<file path="src/rtl/ysyx_24070016_ifu_pkg.sv">
// Shared definitions for the ysyx_24070016 instruction fetch unit:
// datapath width, reset fetch address and FSM state encodings.
package ysyx_24070016_ifu_pkg;

    localparam int          IFU_XLEN     = 32;
    localparam logic [31:0] IFU_RESET_PC = 32'h8000_0000;

    typedef enum logic [2:0] {
        IFU_IDLE = 3'd0,
        IFU_REQ  = 3'd1,
        IFU_WAIT = 3'd2,
        IFU_OUT  = 3'd3,
        IFU_HALT = 3'd4
    } ifu_state_e;

endpackage

</file>
<file path="src/rtl/ysyx_24070016_ifu_pc.sv">
// PC register for the IFU: holds the next fetch address, advances by 4 after a
// delivered fetch and takes word-aligned redirects with priority.
module ysyx_24070016_ifu_pc #(
    parameter int               XLEN     = 32,
    parameter logic [XLEN-1:0]  RESET_PC = 32'h8000_0000
) (
    input  logic            clk,
    input  logic            rst,
    input  logic            seq_en_i,
    input  logic [XLEN-1:0] seq_base_i,
    input  logic            redir_en_i,
    input  logic [XLEN-1:0] redir_pc_i,
    output logic [XLEN-1:0] pc_next_o
);

    logic [XLEN-1:0] pc_q;
    logic [XLEN-1:0] pc_d;
    logic [XLEN-1:0] alignedRedir;

    assign alignedRedir = redir_pc_i & ~XLEN'(3);

    // Redirect beats the sequential step; the add wraps naturally at 2^XLEN.
    always_comb begin
        pc_d = pc_q;
        if (redir_en_i) begin
            pc_d = alignedRedir;
        end else if (seq_en_i) begin
            pc_d = seq_base_i + XLEN'(4);
        end
    end

    always_ff @(posedge clk) begin
        if (rst) begin
            pc_q <= RESET_PC;
        end else begin
            pc_q <= pc_d;
        end
    end

    assign pc_next_o = pc_d;

endmodule

</file>
<file path="src/rtl/ysyx_24070016_ifu.sv">
// Instruction fetch stage: one outstanding fetch on the imem port, a single
// output slot towards decode, redirect kill handling and sticky halt.
module ysyx_24070016_ifu
    import ysyx_24070016_ifu_pkg::*;
#(
    parameter int               XLEN     = IFU_XLEN,
    parameter logic [XLEN-1:0]  RESET_PC = IFU_RESET_PC
) (
    input  logic            clk,
    input  logic            rst,
    output logic            imem_req_valid,
    input  logic            imem_req_ready,
    output logic [XLEN-1:0] imem_req_addr,
    input  logic            imem_rsp_valid,
    output logic            imem_rsp_ready,
    input  logic [31:0]     imem_rsp_data,
    output logic            inst_valid,
    input  logic            inst_ready,
    output logic [31:0]     inst,
    output logic [XLEN-1:0] inst_pc,
    input  logic            redirect_valid,
    input  logic [XLEN-1:0] redirect_pc,
    input  logic            halt
);

    ifu_state_e      state_q, state_d;
    logic            kill_q, kill_d;
    logic            halted_q, halted_d;
    logic [XLEN-1:0] req_addr_q, req_addr_d;
    logic [31:0]     inst_q, inst_d;
    logic [XLEN-1:0] inst_pc_q, inst_pc_d;

    logic            redirActive;
    logic            haltNow;
    logic            seqEn;
    logic [XLEN-1:0] pcNext;

    assign redirActive = redirect_valid &&
                         (state_q == IFU_REQ || state_q == IFU_WAIT || state_q == IFU_OUT);
    assign haltNow     = halted_q | halt;

    ysyx_24070016_ifu_pc #(
        .XLEN     (XLEN),
        .RESET_PC (RESET_PC)
    ) u_pc (
        .clk        (clk),
        .rst        (rst),
        .seq_en_i   (seqEn),
        .seq_base_i (req_addr_q),
        .redir_en_i (redirActive),
        .redir_pc_i (redirect_pc),
        .pc_next_o  (pcNext)
    );

    // Entering REQ always latches pcNext so a same-cycle redirect is fetched directly.
    always_comb begin
        state_d    = state_q;
        kill_d     = kill_q;
        halted_d   = halted_q | halt;
        req_addr_d = req_addr_q;
        inst_d     = inst_q;
        inst_pc_d  = inst_pc_q;
        seqEn      = 1'b0;

        case (state_q)
            IFU_IDLE: begin
                if (haltNow) begin
                    state_d = IFU_HALT;
                end else begin
                    state_d    = IFU_REQ;
                    req_addr_d = pcNext;
                end
            end
            IFU_REQ: begin
                if (redirect_valid) begin
                    kill_d = 1'b1;
                end
                if (imem_req_ready) begin
                    state_d = IFU_WAIT;
                end
            end
            IFU_WAIT: begin
                if (imem_rsp_valid) begin
                    kill_d = 1'b0;
                    if (kill_q || redirect_valid) begin
                        if (haltNow) begin
                            state_d = IFU_HALT;
                        end else begin
                            state_d    = IFU_REQ;
                            req_addr_d = pcNext;
                        end
                    end else begin
                        inst_d    = imem_rsp_data;
                        inst_pc_d = req_addr_q;
                        seqEn     = 1'b1;
                        state_d   = IFU_OUT;
                    end
                end else if (redirect_valid) begin
                    kill_d = 1'b1;
                end
            end
            IFU_OUT: begin
                if (redirect_valid || inst_ready) begin
                    if (haltNow) begin
                        state_d = IFU_HALT;
                    end else begin
                        state_d    = IFU_REQ;
                        req_addr_d = pcNext;
                    end
                end
            end
            IFU_HALT: begin
                state_d = IFU_HALT;
            end
            default: begin
                state_d = IFU_IDLE;
            end
        endcase
    end

    always_ff @(posedge clk) begin
        if (rst) begin
            state_q    <= IFU_IDLE;
            kill_q     <= 1'b0;
            halted_q   <= 1'b0;
            req_addr_q <= '0;
            inst_q     <= '0;
            inst_pc_q  <= '0;
        end else begin
            state_q    <= state_d;
            kill_q     <= kill_d;
            halted_q   <= halted_d;
            req_addr_q <= req_addr_d;
            inst_q     <= inst_d;
            inst_pc_q  <= inst_pc_d;
        end
    end

    assign imem_req_valid = (state_q == IFU_REQ);
    assign imem_rsp_ready = (state_q == IFU_WAIT);
    assign inst_valid     = (state_q == IFU_OUT);
    assign imem_req_addr  = req_addr_q;
    assign inst           = inst_q;
    assign inst_pc        = inst_pc_q;

endmodule

</file>
<file path="config.mk">
export PLATFORM = asap7
export DESIGN_NAME = ysyx_24070016_ifu
export DESIGN_NICKNAME = d
export VERILOG_FILES = /design/src/rtl/ysyx_24070016_ifu_pkg.sv /design/src/rtl/ysyx_24070016_ifu_pc.sv /design/src/rtl/ysyx_24070016_ifu.sv
export SDC_FILE = /design/constraint.sdc
export NUM_CORES = 1
export LEC_CHECK = 0
export ABC_AREA = 1
export BUFFER_PORTS_ARGS = -buffer_cell BUFx2_ASAP7_75t_R
export CORE_MARGIN = 0.5
export CORE_UTILIZATION = 40
export CORNER = TC
export CTS_CLUSTER_SIZE = 12
export DETAILED_ROUTE_END_ITERATION = 10
export PLACE_DENSITY_LB_ADDON = 0.2
export SLEW_MARGIN = 30
export SYNTH_ARGS = -nofsm -noshare
export SYNTH_HDL_FRONTEND = slang
export SYNTH_SLANG_ARGS = --single-unit
</file>
<file path="constraint.sdc">
# times in ps, capacitances in fF
create_clock -name clk -period 399 [get_ports clk]
set_clock_uncertainty 10 [all_clocks]
set_input_delay 39.9 -clock clk [delete_from_list [all_inputs] [get_ports clk]]
set_output_delay 39.9 -clock clk [all_outputs]
set_load 2 [all_outputs]
</file>
==> results.sh <==
export IMPL_gp_congestion=0.544
export IMPL_hold_class="input port to register"
export IMPL_drtIter0Drc=94
export IMPL_powerDensity_mw_per_mm2=11700
export IMPL_drive_gt1_share_pct=44.6
export IMPL_finalHoldViolCount=0
export IMPL_drc=0
export IMPL_tightest_slew_ps=186
export IMPL_io_pins=170
export IMPL_cts_root_buf="BUFx4"
export IMPL_coreArea_um2=254
export IMPL_synthSimpleGateAreaFrac_pct=21.2
export IMPL_cts_setup_buffers=0
export IMPL_clock_sinks=133
export IMPL_clk_latency_ps=85
export IMPL_critical_path_class="register to register"
export IMPL_ys_ff_latch=133
export IMPL_vias_per_cell=6.42
export IMPL_fin_crit_ps=362
export IMPL_numCtsBuffers=17
export IMPL_critical_path_arrival_ps=425
export IMPL_synth_seq_area_share_pct=37.9
export IMPL_grt_max_degree=87
export IMPL_synth_xor_area_share_pct=0.313
export IMPL_cts_resized=0
export IMPL_r2r_end="u_pc.pc_q[5]"
export IMPL_ir_drop_mv=4.31
export IMPL_vias=7896
export IMPL_grtUsageTotal_pct=9.63
export IMPL_tns_ps=0
export IMPL_leakage_nw=126
export IMPL_max_clock_path_buffers=2
export IMPL_avgSynthCellArea_um2=0.123
export IMPL_utilization_pct=52.0
export IMPL_min_path_cells=5
export IMPL_multi_input_area_um2=53.9
export IMPL_path_clk_slew_ps=17
export IMPL_setup_viol=0
export IMPL_portBuffers=167
export IMPL_synth_compound_area_share_pct=31.2
export IMPL_synth_fa_ha_area_share_pct=0
export IMPL_die_w_um=17.0
export IMPL_grt_pass1_vias=7448
export IMPL_area_delta_synth_final_pct=28.8
export IMPL_final_period_utilization_pct=90.8
export IMPL_fillers=1438
export IMPL_whs_endpoint="u_pc.pc_q[2]"
export IMPL_report_final_slew_viol_count=0
export IMPL_ys_types=25
export IMPL_rsz0062_at_grt="false"
export IMPL_num_rows=59
export IMPL_worstRegToRegCells=8
export IMPL_status="finished, final reports clean"
export IMPL_end_kind="register"
export IMPL_hold_start="redirect_pc[2]"
export IMPL_first_pass_iters=3
export IMPL_cts_tree="done"
export IMPL_yosysWarnings=1
export IMPL_htreeDepth=4
export IMPL_crit_fanout=86
export IMPL_grt_pass1_wl_mm=3.55
export IMPL_ctsHoldBuffers=104
export IMPL_dieArea_um2=289
export IMPL_rrSetupSlack_ps=37
export IMPL_start_util_pct=40.3
export IMPL_drt_wl_total_mm=2.19
export IMPL_postSynthCellCount=834
export IMPL_max_slew_margin_pct=41.9
export IMPL_antenna_cells=0
export IMPL_required_ps=462
export IMPL_dp_hpwl_mm=1.50
export IMPL_start_kind="register"
export IMPL_r2r_start="state_q[1]"
export IMPL_syn_area_um2=102
export IMPL_drt_antenna_violating_nets=0
export IMPL_wire_per_inst_um=1.78
export IMPL_synth_comb_area_leader="compound AO/OA/AOI/OAI gates"
export IMPL_syn_num_nets=905
export IMPL_max_freq_mhz=2760
export IMPL_seq_area_um2=38.8
export IMPL_nets=1170
export IMPL_grt_ovfl_total=0
export IMPL_drv_cap=0
export IMPL_fp_dieH_um=17.0
==> flip-flops by register name, summed over array words and instances (netlist names) <==
register	count
u_pc.pc_q	32
inst_pc	32
inst	32
imem_req_addr	32
halted_q	1
state_q	3
kill_q	1
==> cell usage in the layout (no fill, tap or decap), types with 7 or more instances in the layout <==
cell	n
OA21x2	108
NOR2x1	98
AO21x1	24
AOI21x1	60
OR2x2	13
INVx1	127
BUFx2	278
NAND2x1	61
OA211x2	10
BUFx10	17
AND2x2	28
BUFx3	9
NAND3x1	16
OAI21x1	79
BUFx6f	7
DFFHQNx1	133
==> cell families after synthesis <==
kind of cell / Yosys count
compound gates: 290
xor+xnor: 2
buf+inv: 179
flops: 133
simple gates: 230
==> metrics by stage <==
step | total power [mW] | hold WS [ps] | cell area (um^2) | cells | worst slack, ps
2_1_floorplan | 0.955 | 40.1 | 102 | 834 | 86.6
3_3_place_gp | 1.04 | 48.6 | 116 | 1087 | 66.7
3_5_place_dp | 1.04 | 48.4 | 116 | 1087 | 64.5
4_1_cts | 1.54 | 0.0740 | 131 | 1223 | 56.4
5_1_grt | 1.59 | 0.0232 | 132 | 1230 | 37.4
6_report | 1.54 | 3.80 | 132 | 1230 | 36.8
==> final cells by class <==
type	instances	area share (%)
Multi-Input combinational cell	522	40.9
Sequential cell	133	29.4
Timing Repair Buffer	295	16.9
Inverter	130	4.36
Clock buffer	21	3.88
Tap cell	118	2.61
Clock inverter	11	1.94
==> where the power goes <==
| group | switching [mW] | internal [mW] | total, mW |
|---|---|---|---|
| logic | 0.282 | 0.197 | 0.479 |
| registers | 0.0498 | 0.512 | 0.562 |
| clock network | 0.202 | 0.295 | 0.497 |
==> worst max path at each step <==
| stage | cells past startpoint | slack (ps) | end | start |
|---|---|---|---|---|
| floorplan | 9 | 87 | imem_req_addr[23] | state_q[0] |
| global placement | 10 | 67 | imem_req_addr[17] | state_q[1] |
| detailed placement | 10 | 64 | imem_req_addr[17] | state_q[1] |
| CTS | 10 | 56 | u_pc.pc_q[23] | state_q[1] |
| global route | 10 | 37 | u_pc.pc_q[21] | state_q[1] |
| finish | 8 | 37 | u_pc.pc_q[5] | state_q[1] |
==> synthesized netlist by cell type <==
master	n	share of area (%)
AND3x1	4	0.34
BUFx4	1	0.10
NAND3x1	16	2.5
OR3x1	4	0.34
NOR2x1	98	8.4
BUFx6f	3	0.43
OR2x2	13	1.1
AOI211x1	5	0.85
XOR2x2	2	0.31
AND2x2	28	2.4
AOI21x1	60	6.8
INVx1	128	5.5
OAI21x1	79	9.0
NAND2x2	1	0.14
AOI22x1	4	0.57
NOR3x1	1	0.16
OA211x2	10	1.1
DFFHQNx1	133	38
NAND2x1	61	5.2
AO21x1	24	2.1
INVx2	2	0.11
BUFx2	39	2.8
OA21x2	108	11
BUFx3	6	0.51
NOR2x2	4	0.57
==> worst max-delay path, cell delays in order, from the launching register on <==
cell	delay, ps
DFFHQNx1	71
INVx2	20
NAND2x2	22
NOR2x2	22
NAND3x1	19
BUFx10	42
OA21x2	49
AO21x1	26
NOR2x1	12
==> routing by layer <==
metal | wire length [um] | GRT usage [%]
M2 | 939 | 23.5
M3 | 1040 | 18.6
M4 | 152 | 2.45
M5 | 64 | 2.57
M6 | 0 | 0
M7 | 0 | 0
Note: power is estimated with default switching activity, not from simulation.
